$ cat config.mk
export PLATFORM = asap7
export DESIGN_NAME = quad_encoder_tx
export DESIGN_NICKNAME = d
export VERILOG_FILES = /design/src/rtl/quad_encoder_tx.sv
export SDC_FILE = /design/constraint.sdc
export NUM_CORES = 1
export LEC_CHECK = 0
export ABC_AREA = 0
export BUFFER_PORTS_ARGS = -buffer_cell BUFx2_ASAP7_75t_R
export CAP_MARGIN = 25
export CORE_UTILIZATION = 55
export CORNER = WC
export CTS_CLUSTER_SIZE = 10
export DETAILED_ROUTE_END_ITERATION = 8
export PLACE_DENSITY = 0.77
export REMOVE_ABC_BUFFERS = 1
export SKIP_LAST_GASP = 1
export SLEW_MARGIN = 20
export SYNTH_ARGS = -nofsm -noshare
export SYNTH_HDL_FRONTEND = slang
export SYNTH_SLANG_ARGS = --single-unit
$ cat constraint.sdc
# times in ps, capacitances in fF
create_clock -name clk -period 1140 [get_ports clk]
set_clock_uncertainty 5 [all_clocks]
set_input_delay 342 -clock clk [delete_from_list [all_inputs] [get_ports clk]]
set_output_delay 342 -clock clk [all_outputs]
set_load 5 [all_outputs]
$ cat src/rtl/quad_encoder_tx.sv
// Quadrature encoder emulator: emits N Gray-code steps on enc_a/enc_b in the
// requested direction, holding each state STEP_DIV clocks, then settles and pulses done.
module quad_encoder_tx #(
    parameter int STEP_DIV = 16,
    parameter int CNT_W    = 8
) (
    input  logic             clk,
    input  logic             rst_n,
    input  logic             req_valid,
    output logic             req_ready,
    input  logic             req_dir,
    input  logic [CNT_W-1:0] req_steps,
    output logic             enc_a,
    output logic             enc_b,
    output logic             busy,
    output logic             done
);
    localparam int DIV_W = (STEP_DIV > 1) ? $clog2(STEP_DIV) : 1;
    localparam logic [DIV_W-1:0] DIV_LAST = DIV_W'(STEP_DIV - 1);

    typedef enum logic [1:0] {IDLE, RUN, SETTLE, DONE} state_t;

    state_t           state;
    logic [DIV_W-1:0] div;
    logic [CNT_W-1:0] remaining;
    logic             dir;
    logic             div_tc;

    assign div_tc = (div == DIV_LAST);

    always_ff @(posedge clk) begin
        if (!rst_n) begin
            state     <= IDLE;
            div       <= '0;
            remaining <= '0;
            dir       <= 1'b0;
            enc_a     <= 1'b0;
            enc_b     <= 1'b0;
            req_ready <= 1'b1;
            busy      <= 1'b0;
            done      <= 1'b0;
        end else begin
            case (state)
                IDLE: begin
                    if (req_valid) begin
                        dir       <= req_dir;
                        remaining <= req_steps;
                        div       <= '0;
                        req_ready <= 1'b0;
                        busy      <= 1'b1;
                        state     <= (req_steps == '0) ? DONE : RUN;
                    end
                end
                RUN: begin
                    if (div_tc) begin
                        div <= '0;
                        // CW: (A,B) -> (~B,A); CCW: (A,B) -> (B,~A). One bit flips per step.
                        if (dir) begin
                            enc_a <= ~enc_b;
                            enc_b <= enc_a;
                        end else begin
                            enc_a <= enc_b;
                            enc_b <= ~enc_a;
                        end
                        remaining <= remaining - CNT_W'(1);
                        if (remaining == CNT_W'(1))
                            state <= SETTLE;
                    end else begin
                        div <= div + DIV_W'(1);
                    end
                end
                SETTLE: begin
                    if (div_tc) begin
                        div   <= '0;
                        done  <= 1'b1;
                        state <= DONE;
                    end else begin
                        div <= div + DIV_W'(1);
                    end
                end
                DONE: begin
                    // A zero-step request arrives here with done low and spends one extra cycle.
                    if (done) begin
                        done      <= 1'b0;
                        req_ready <= 1'b1;
                        busy      <= 1'b0;
                        state     <= IDLE;
                    end else begin
                        done <= 1'b1;
                    end
                end
                default: state <= IDLE;
            endcase
        end
    end
endmodule

== Yosys cells after proc, flatten, opt, wreduce, memory -nomap -nowiden ==
Cells that the tools add are included.
Word-level totals
  bits in registers: 20
  input port bits: 12
Cells by class
  reduce and logical (&&, ||, !) cells: 14
  bitwise logic cells: 2
  $add $sub $neg: 2
  muxes and demuxes: 24
  eq/ne operators: 10
Operators by type and width (number)
  $mux W8: 2
  $pmux W8 S2: 1
  $mux W2: 6
  $ne A2 B2 Y1 const B: 5
  $eq A8 B1 Y1 const B: 1
  $logic_not A8 Y1: 1
  $mux W1: 8
  $mux W4: 2
  $pmux W2 S4: 1
  $pmux W4 S2: 1
  $reduce_and A2 Y1: 4
  $reduce_bool A2 Y1: 4
  $sub A8 B1 Y8 const B: 1
  $pmux W1 S2: 3
  $reduce_and A3 Y1: 2
  $reduce_and A5 Y1: 1
  $add A4 B1 Y4 const B: 1
  $eq A2 B2 Y1 const B: 2
  $eq A4 B4 Y1 const B: 1
  $eq A2 B1 Y1 const B: 1
  $logic_not A2 Y1: 1
  $not A1 Y1: 2
  $reduce_or A2 Y1: 1

== Depth between registers and ports, before layout ==
Gate-level depths: netlist of the first run.
  word-level depth: 4
  depth in mapped cells: 6

== Worst setup path after synthesis of the first run ==
No wires, ideal clock.
  path type: input to register
  from: input port req_valid
  to: register remaining[1]
  data arrival time: 595.2 ps
  stages: 6
  path slack: 511.4 ps
  buffers on the path: 2
  cells stage by stage: BUFx2 > NAND3x1 > OA31x2 > BUFx3 > OA21x2 > OA21x2
On the way
  longest elaborated chain between the ends: 2
Ends and longest elaborated chain
  from (decl): line 9  | input logic req_valid,
  $ne A2 B2 Y1 (no source line)
  $reduce_and A3 Y1 (no source line)
  to (signal assigned): line 47  | remaining <= req_steps;
  to (signal assigned): line 65  | remaining <= remaining - CNT_W'(1);
  to (decl): line 25  | logic [CNT_W-1:0] remaining;
Every way passes these cells.
A chain may end at the register's enable or synchronous reset.

== Worst setup path after layout of the first run ==
  from: register done
  to: output port done
RTL lines
  from (decl): line 16  | output logic done
  from (signal assigned): line 41  | done <= 1'b0;
  from (signal assigned): line 75  | done <= 1'b1;
  from (signal assigned): line 84  | done <= 1'b0;
No word-level cell between the ends.

==> results of run 1 <==
[synthesized netlist by cell type]
library cell / instances
AND2x2: 5
AND3x1: 7
AND4x1: 3
AND5x1: 3
AO21x1: 6
AO22x1: 2
AO31x2: 2
AOI211x1: 4
AOI21x1: 5
BUFx2: 15
BUFx3: 2
BUFx6f: 2
DFFHQNx1: 20
INVx1: 21
NAND2x1: 11
NAND3x1: 2
NOR2x1: 3
NOR3x1: 2
OA211x2: 12
OA21x2: 18
OA31x2: 1
OAI21x1: 6
OR2x2: 3
OR3x1: 4
OR4x1: 7
OR5x1: 2
XNOR2x2: 2
XOR2x2: 2
[cells by family (layout without fill, tap and decap cells)]
kind of cell	count (synthesis)	in the layout	share of synthesized area
buf+inv	40	41	0.119
compound gates	56	56	0.322
simple gates	52	52	0.247
xor+xnor	4	4	0.0309
flops	20	20	0.281
[critical path: stages (launching register included)]
cell	delay, ps
DFFHQNx1	105
INVx1	21
BUFx2	44
[registers in the layout, indices dropped and copies added (netlist names)]
signal / count
enc_a: 1
busy: 1
done: 1
req_ready: 1
div: 4
enc_b: 1
state: 2
remaining: 8
dir: 1
[power by group]
| part | internal, mW | switching, mW |
|---|---|---|
| sequential | 0.0241 | 0.00622 |
| clock | 0.00214 | 0.00483 |
| combinational | 0.0227 | 0.0245 |
| total | 0.0490 | 0.0355 |
[worst max path at each step]
stage	start	end	slack (ps)
after floorplan	req_valid	remaining[7]	558
after global placement	req_valid	remaining[7]	500
after detailed placement	req_valid	remaining[7]	494
after CTS	done	done	553
after global routing	done	done	546
final	done	done	554
[metrics by stage]
step                       util  power (mW)  cells  setup WS, ps  area (sq um)
after floorplan               -      0.0715    153           558          19.2
after global placement    0.600      0.0771    214           500          21.7
after detailed placement  0.600      0.0781    214           494          21.7
after CTS                 0.606      0.0844    217           553          22.0
after global routing      0.606      0.0877    217           546          22.0
final                     0.606      0.0847    217           554          22.0
[cell type report]
class | instances | area share
clock buffers | 3 | 0.00995
inverters | 21 | 0.0425
well taps | 44 | 0.0584
multi-input cells | 112 | 0.567
repair buffers | 17 | 0.0564
flip-flops and latches | 20 | 0.265
[metal layers]
layer  wire (microns)  vias up  track usage
M7                  0        -            0
M6                  0        0            0
M5                 16        0       0.0351
M4                 31       12       0.0136
M3                180       93        0.141
M2                140      811        0.155
M1                  -      605            -
==> metrics.txt, run 1 <==
status=finished, final reports clean; Worst setup EP type=output port; routability cong.=0.485; max-slew violations=0; violation count after the first detailed-route iteration=6; Core Box Area=36.2 sq um; Pwr Density=3860 nW/um^2; area leader, netlist=DFFHQNx1; clk slew on worst S/H paths=53 ps; Netlist Area Pre-Place=20.8 sq um; Reg2Reg Setup Slack=621 ps; r2r worst-path depth=4; area grow syn2layout=5.76%; Critical Path RT=793 ps; worst-path maximum fanout=4; Worst VDD drop=0.902 mV; die height=8.15 microns; Initial Utilization=0.573; Hold WC Path Type=reg -> reg; routed wire length=369 microns; Sink Count=20; cell count after synthesis=172; Clk Latency, worst-skew pair=69 ps; Nets=187; RSZ-0062 raised after global routing=false; CP Launch Type=flop; area fraction of the dominant cell type after synthesis=0.281; post-DR wirelength/cell=1.70 microns; share of layout cells above drive strength 1=0.382; vias in the first global route=1384; number of routed nets with antenna violations=0; Seq cells post-synth=20; synth top area cells=DFFHQNx1 28%, OA21x2 8.8%, OA211x2 6.7%; First-pass DRT Iterations=2; hold slack=107 ps; Final Hold Fails=0; post-detail-place hpwl=265 microns; clock buffer count from CTS=3; Yosys cell types=28; IO Count=17; Syn Area/Cell=0.121 sq um; Max-slew headroom=0.282; Post-CTS Hold Buffers=0; Slew @ Worst Pin=230 ps; post-CTS setup buffer count=0; # diodes=0; multi-input combinational cell area=12.5 sq um; Final setup viols=0; register area share after synthesis=0.281; Clock Root Buffer=BUFx2; max cap viols=0; Hold Path End=req_ready; filler instances=217; global-route wire length before repair=604 microns; Total Routing Usage GR=0.0705; grt total ovfl=0; CTS tree=built; post-route DRC violation count=0; # rows=22; minimum clock period=586 ps; setup TNS=0 ps; largest net degree at the start of global routing=28; worst setup path class=reg -> out; Syn. warnings=1; number of vias per cell=7.01; worst flop-to-flop path startpoint=state[1]; LEAKAGE=250 nW; die area=66.4 sq um; highest-count cells in the layout ignoring fill and taps=20 x INVx1, 20 x DFFHQNx1, 20 x BUFx2, 18 x OA21x2, 12 x OA211x2; IO Port Bufs=16; H-tree Lvls=1; Hold Path Depth=2; Fmax=1710 MHz; Clock Path Buffers=2; FF/Latch Area=5.83 sq um; Via Count=1521; hold path startpoint=req_ready; post-CTS sizing=0; CP Data Arrival Time=239 ps; period utilization=0.514; worst reg2reg endpoint=remaining[1]; Die Width=8.15 microns
Note: power is estimated with default switching activity, not from simulation.
==> run 2: changes to the inputs <==
--- a/config.mk
+++ b/config.mk
@@ -8,7 +8,7 @@
 export ABC_AREA = 0
 export BUFFER_PORTS_ARGS = -buffer_cell BUFx2_ASAP7_75t_R
 export CAP_MARGIN = 25
-export CORE_UTILIZATION = 55
+export CORE_UTILIZATION = 53
 export CORNER = WC
 export CTS_CLUSTER_SIZE = 10
 export DETAILED_ROUTE_END_ITERATION = 8
==> constraint.sdc (replaced) <==
# times in ps, capacitances in fF
create_clock -name clk -period 490 [get_ports clk]
set_clock_uncertainty 5 [all_clocks]
set_input_delay 147 -clock clk [delete_from_list [all_inputs] [get_ports clk]]
set_output_delay 147 -clock clk [all_outputs]
set_load 5 [all_outputs]
==> metrics.txt, run 2 (synthesis results as in run 1) <==
status=finished, final reports clean; post-detail-place hpwl=289 microns (+9.2%); minimum clock period=428 ps; die height=8.26 microns (+1.4%); post-route DRC violation count=0 (unchanged); Clock Path Buffers=2 (unchanged); setup ws final=62.1 ps (-492 ps); GR Util M3=0.152 (+0.0115); Post-CTS Hold Buffers=0 (unchanged); Sw Share=0.420 (+0.00125); H-tree Lvls=1 (unchanged); Final Power=202 uW (+140%); max cap viols=0 (unchanged); Total Routing Usage GR=0.0734 (+0.00286); gr busiest metal=M2; violation count after the first detailed-route iteration=75 (+69); number of routed nets with antenna violations=0 (unchanged); Initial Utilization=0.563 (-0.00996); RSZ-0062 raised after global routing=false; highest-count cells in the layout ignoring fill and taps=23 x BUFx2, 21 x INVx1, 20 x DFFHQNx1, 18 x OA21x2, 12 x OA211x2; P_int=117 uW (+140%); post-CTS sizing=0 (unchanged); LEAKAGE=256 nW (+2.8%); CP Launch Type=flop; Worst setup EP type=flop; largest net degree at the start of global routing=23 (-18%); routability cong.=0.469 (-3.4%); Core Box Area=36.9 sq um (+1.8%); Critical Path RT=556 ps (-237 ps); most common cell after layout, fill and taps aside=BUFx2; CTS tree=built; CP Data Arrival Time=494 ps (+254 ps); Slew @ Worst Pin=140 ps (-90.2 ps); Hold WC Path Type=reg -> reg; number of flip-flops in the largest register=8 (unchanged); Clock power frac=0.091 (+0.009); routed wl M3=193 microns (+7.2%); M4 wire length=29 microns (-6.5%); max-slew violations=0 (unchanged); fin area=22.4 sq um (+1.8%); M2 WL=150 microns (+7.1%); Logic pwr share=0.557 (-0.002); CP peak stage delay=115 ps (+10 ps); First-pass DRT Iterations=4 (+2); die area=68.2 sq um (+2.8%); global-route wire length before repair=642 microns (+6.3%); clock buffer count from CTS=3 (unchanged); setup TNS=0 ps (unchanged); Pwr Density=9010 nW/um^2 (+130%); crit path cell chain=OR4x1, OA31x2, OR4x1, OA211x2; post-DR wirelength/cell=1.73 microns (+1.5%); most frequent CP cell=OR4x1; Fmax=2340 MHz; share of layout cells above drive strength 1=0.393 (+0.0118); Post-Place Cell Area=22.1 sq um (+1.5%); Via Count=1529 (+0.53%); filler instances=196 (-9.7%); Sink Count=20 (unchanged); Final Util=0.606 (about the same); routed wire length=383 microns (+3.8%); Psw=84.7 uW (+140%); Max-slew headroom=0.564 (+0.282); worst-path maximum fanout=15 (+11); setup slack after placement=43.3 ps (-451 ps); M2 usage=0.167 (+0.0114); hold slack=106 ps (-0.613 ps); worst setup path class=reg -> reg; Clock Root Buffer=BUFx2; family with the most delay on the worst path=simple AND/OR/NAND/NOR gates; post-CTS setup buffer count=0 (unchanged); clk slew on worst S/H paths=60 ps (+7 ps); sequential share of power=0.352 (-0.007); Final setup viols=0 (unchanged); grt total ovfl=0 (unchanged); # diodes=0 (unchanged); IO Port Bufs=16 (unchanged); # rows=22 (unchanged); period utilization=0.873; number of vias per cell=6.89 (-1.7%); Die Width=8.26 microns (+1.4%); Reg with most FFs=remaining; Clk Latency, worst-skew pair=72 ps (+3 ps); WP buf/inv=0 (-2); Nets=191 (+2.1%); Layout Cells excl Fill=222 (+2.3%); Final Hold Fails=0 (unchanged); grt M4 use=0.0227 (+0.00910); CP max stage cell=DFFHQNx1; Worst VDD drop=2.71 mV (+200%); IO Count=17 (unchanged); Placed Cells=218 (+1.9%); vias in the first global route=1453 (+5.0%); Largest regs=remaining (8), div (4), state (2); area grow syn2layout=7.65%
## run 2: cell type report
class	count	area, sq um	share of cell area
Tap cell	44	1.28	0.0574
Multi-Input combinational cell	112	12.5	0.557
Clock buffer	3	0.219	0.00978
Inverter	21	0.919	0.0411
Sequential cell	20	5.83	0.261
Timing Repair Buffer	21	1.57	0.0704
Clock inverter	1	0.0729	0.00326
## run 2: layer usage
metal	vias up	part of all wire
M1	614	-
M3	86	0.50
M4	14	0.076
M2	815	0.39
M5	0	0.026
M7	-	0
M6	0	0
## run 2: power groups by stage
stage / clock network [mW] / registers [mW] / logic, mW
2_1_floorplan: 0 / 0.0769 / 0.0890
3_5_place_dp: 0 / 0.0724 / 0.112
6_report: 0.0184 / 0.0709 / 0.112
4_1_cts: 0.0185 / 0.0707 / 0.112
3_3_place_gp: 0 / 0.0720 / 0.109
5_1_grt: 0.0194 / 0.0719 / 0.117
## run 2: final timing paths
| kind | from | endpoint | slack (ps) | cells after the start |
|---|---|---|---|---|
| worst min-delay path | req_ready | req_ready | 106 | 2 |
| worst min register to register | req_ready | req_ready | 106 | 2 |
| worst max register to register | div[1] | remaining[7] | 62 | 4 |
| worst max-delay path | div[1] | remaining[7] | 62 | 4 |
## run 2: worst min-delay path, cell delays in order (launching register included)
cell and delay, ps:
DFFHQNx1 91, AO22x1 39, NAND2x1 12
==> run 3: changes to the inputs <==
--- a/config.mk
+++ b/config.mk
@@ -8,6 +8,7 @@
 export ABC_AREA = 0
 export BUFFER_PORTS_ARGS = -buffer_cell BUFx2_ASAP7_75t_R
 export CAP_MARGIN = 25
+export CORE_ASPECT_RATIO = 0.9
 export CORE_UTILIZATION = 53
 export CORNER = WC
 export CTS_CLUSTER_SIZE = 10
==> metrics.txt, run 3 (synthesis results as in run 1) <==
most frequent CP cell=OR4x1; largest net degree at the start of global routing=23 (unchanged); Core Box Area=37.0 sq um (+0.43%); Clk Latency, worst-skew pair=71 ps (about the same); Sw Share=0.418 (-0.00219); Placed Cells=216 (-0.92%); Fmax=2360 MHz (+1.1%); Critical Path RT=552 ps (-4 ps); global-route wire length before repair=644 microns (+0.31%); routed wire length=382 microns (-0.26%); Layout Cells excl Fill=219 (-1.4%); Pwr Density=8950 nW/um^2 (-0.65%); Logic pwr share=0.570 (+0.013); minimum clock period=423 ps (-4.61 ps); max cap viols=0 (unchanged); Worst setup EP type=flop; RSZ-0062 raised after global routing=false; Final Util=0.599 (-0.00695); routability cong.=0.483 (+3.0%); P_int=115 uW (-0.99%); CP Data Arrival Time=485 ps (-8 ps); LEAKAGE=254 nW (-0.88%); share of layout cells above drive strength 1=0.390 (-0.00343); Clock Path Buffers=2 (unchanged); post-detail-place hpwl=283 microns (-2.0%); Sink Count=20 (unchanged); CP peak stage delay=112 ps (-2 ps); post-CTS sizing=0 (unchanged); Final Power=199 uW (-1.4%); number of routed nets with antenna violations=0 (unchanged); Clock Root Buffer=BUFx2; Final setup viols=0 (unchanged); Initial Utilization=0.561 (-0.00245); Nets=191 (unchanged); Slew @ Worst Pin=122 ps (-18.1 ps); Post-CTS Hold Buffers=0 (unchanged); Reg with most FFs=remaining; Total Routing Usage GR=0.0737 (+0.000285); setup slack after placement=41.3 ps (-2.01 ps); Psw=83.1 uW (-1.9%); Die Width=8.60 microns (+4.1%); worst-path maximum fanout=15 (unchanged); grt total ovfl=0 (unchanged); number of flip-flops in the largest register=8 (unchanged); max-slew violations=0 (unchanged); CP Launch Type=flop; violation count after the first detailed-route iteration=47 (-37%); setup ws final=66.7 ps (+4.61 ps); post-DR wirelength/cell=1.74 microns (+1.1%); H-tree Lvls=1 (unchanged); highest-count cells in the layout ignoring fill and taps=23 x BUFx2, 21 x INVx1, 20 x DFFHQNx1, 18 x OA21x2, 12 x OA211x2; sequential share of power=0.348 (-0.004); worst setup path class=reg -> reg; die height=7.94 microns (-3.9%); CP max stage cell=DFFHQNx1; clock buffer count from CTS=3 (unchanged); crit path cell chain=OR4x1, OA31x2, OR4x1, OA211x2; status=finished, final reports clean; GR Util M3=0.159 (+0.00656); most common cell after layout, fill and taps aside=BUFx2; First-pass DRT Iterations=3 (-1); Hold WC Path Type=reg -> reg; post-CTS setup buffer count=0 (unchanged); IO Count=17 (unchanged); post-route DRC violation count=0 (unchanged); Largest regs=remaining (8), div (4), state (2); IO Port Bufs=16 (unchanged); # rows=21 (-4.5%); Worst VDD drop=2.44 mV (-10%); vias in the first global route=1448 (-0.34%); period utilization=0.864 (-0.00940); # diodes=0 (unchanged); gr busiest metal=M3; Final Hold Fails=0 (unchanged); family with the most delay on the worst path=simple AND/OR/NAND/NOR gates; hold slack=103 ps (-3.63 ps); CTS tree=built; grt M4 use=0.0219 (-0.000808); clk slew on worst S/H paths=55 ps (-6 ps); Max-slew headroom=0.620 (+0.0566); M2 usage=0.154 (-0.0127); die area=68.3 sq um (about the same); Via Count=1577 (+3.1%); number of vias per cell=7.20 (+4.6%); WP buf/inv=0 (unchanged); Clock power frac=0.082 (-0.009); area grow syn2layout=6.88%
[run 3: final cells by class]
| type | instances | area (sq um) |
|---|---|---|
| well taps | 42 | 1.22 |
| fillers | 220 | 14.8 |
| inverters | 21 | 0.919 |
| repair buffers | 21 | 1.55 |
| multi-input cells | 112 | 12.5 |
| clock buffers | 3 | 0.219 |
| flip-flops and latches | 20 | 5.83 |
[run 3: metal layers]
metal	wire, microns	vias to the layer above
M7	0	-
M6	0	0
M5	11	0
M4	34	11
M3	192	95
M2	142	858
M1	-	613
[run 3: worst paths after layout]
| check | startpoint | end | slack (ps) | cells past startpoint |
|---|---|---|---|---|
| max | div[1] | remaining[7] | 67 | 4 |
| min | req_ready | req_ready | 103 | 2 |
| max reg2reg | div[1] | remaining[7] | 67 | 4 |
| min reg2reg | req_ready | req_ready | 103 | 2 |
[run 3: per-stage QoR]
step	TNS (ps)	cell area, sq um
after floorplan	-167	19.2
after global placement	0	22.0
after detailed placement	0	22.0
after CTS	0	22.2
after global routing	0	22.2
final	0	22.2
[run 3: power by group through the flow]
stage                     clock network (mW)  logic (mW)  registers [mW]
after floorplan                            0      0.0890          0.0769
after global placement                     0       0.110          0.0705
after detailed placement                   0       0.113          0.0707
after CTS                             0.0164       0.113          0.0691
after global routing                  0.0173       0.118          0.0701
final                                 0.0164       0.113          0.0692
[run 3: worst register-to-register path: stages (launching register included)]
cell	delay [ps]
DFFHQNx1	112
OR4x1	95
OA31x2	85
OR4x1	68
OA211x2	55
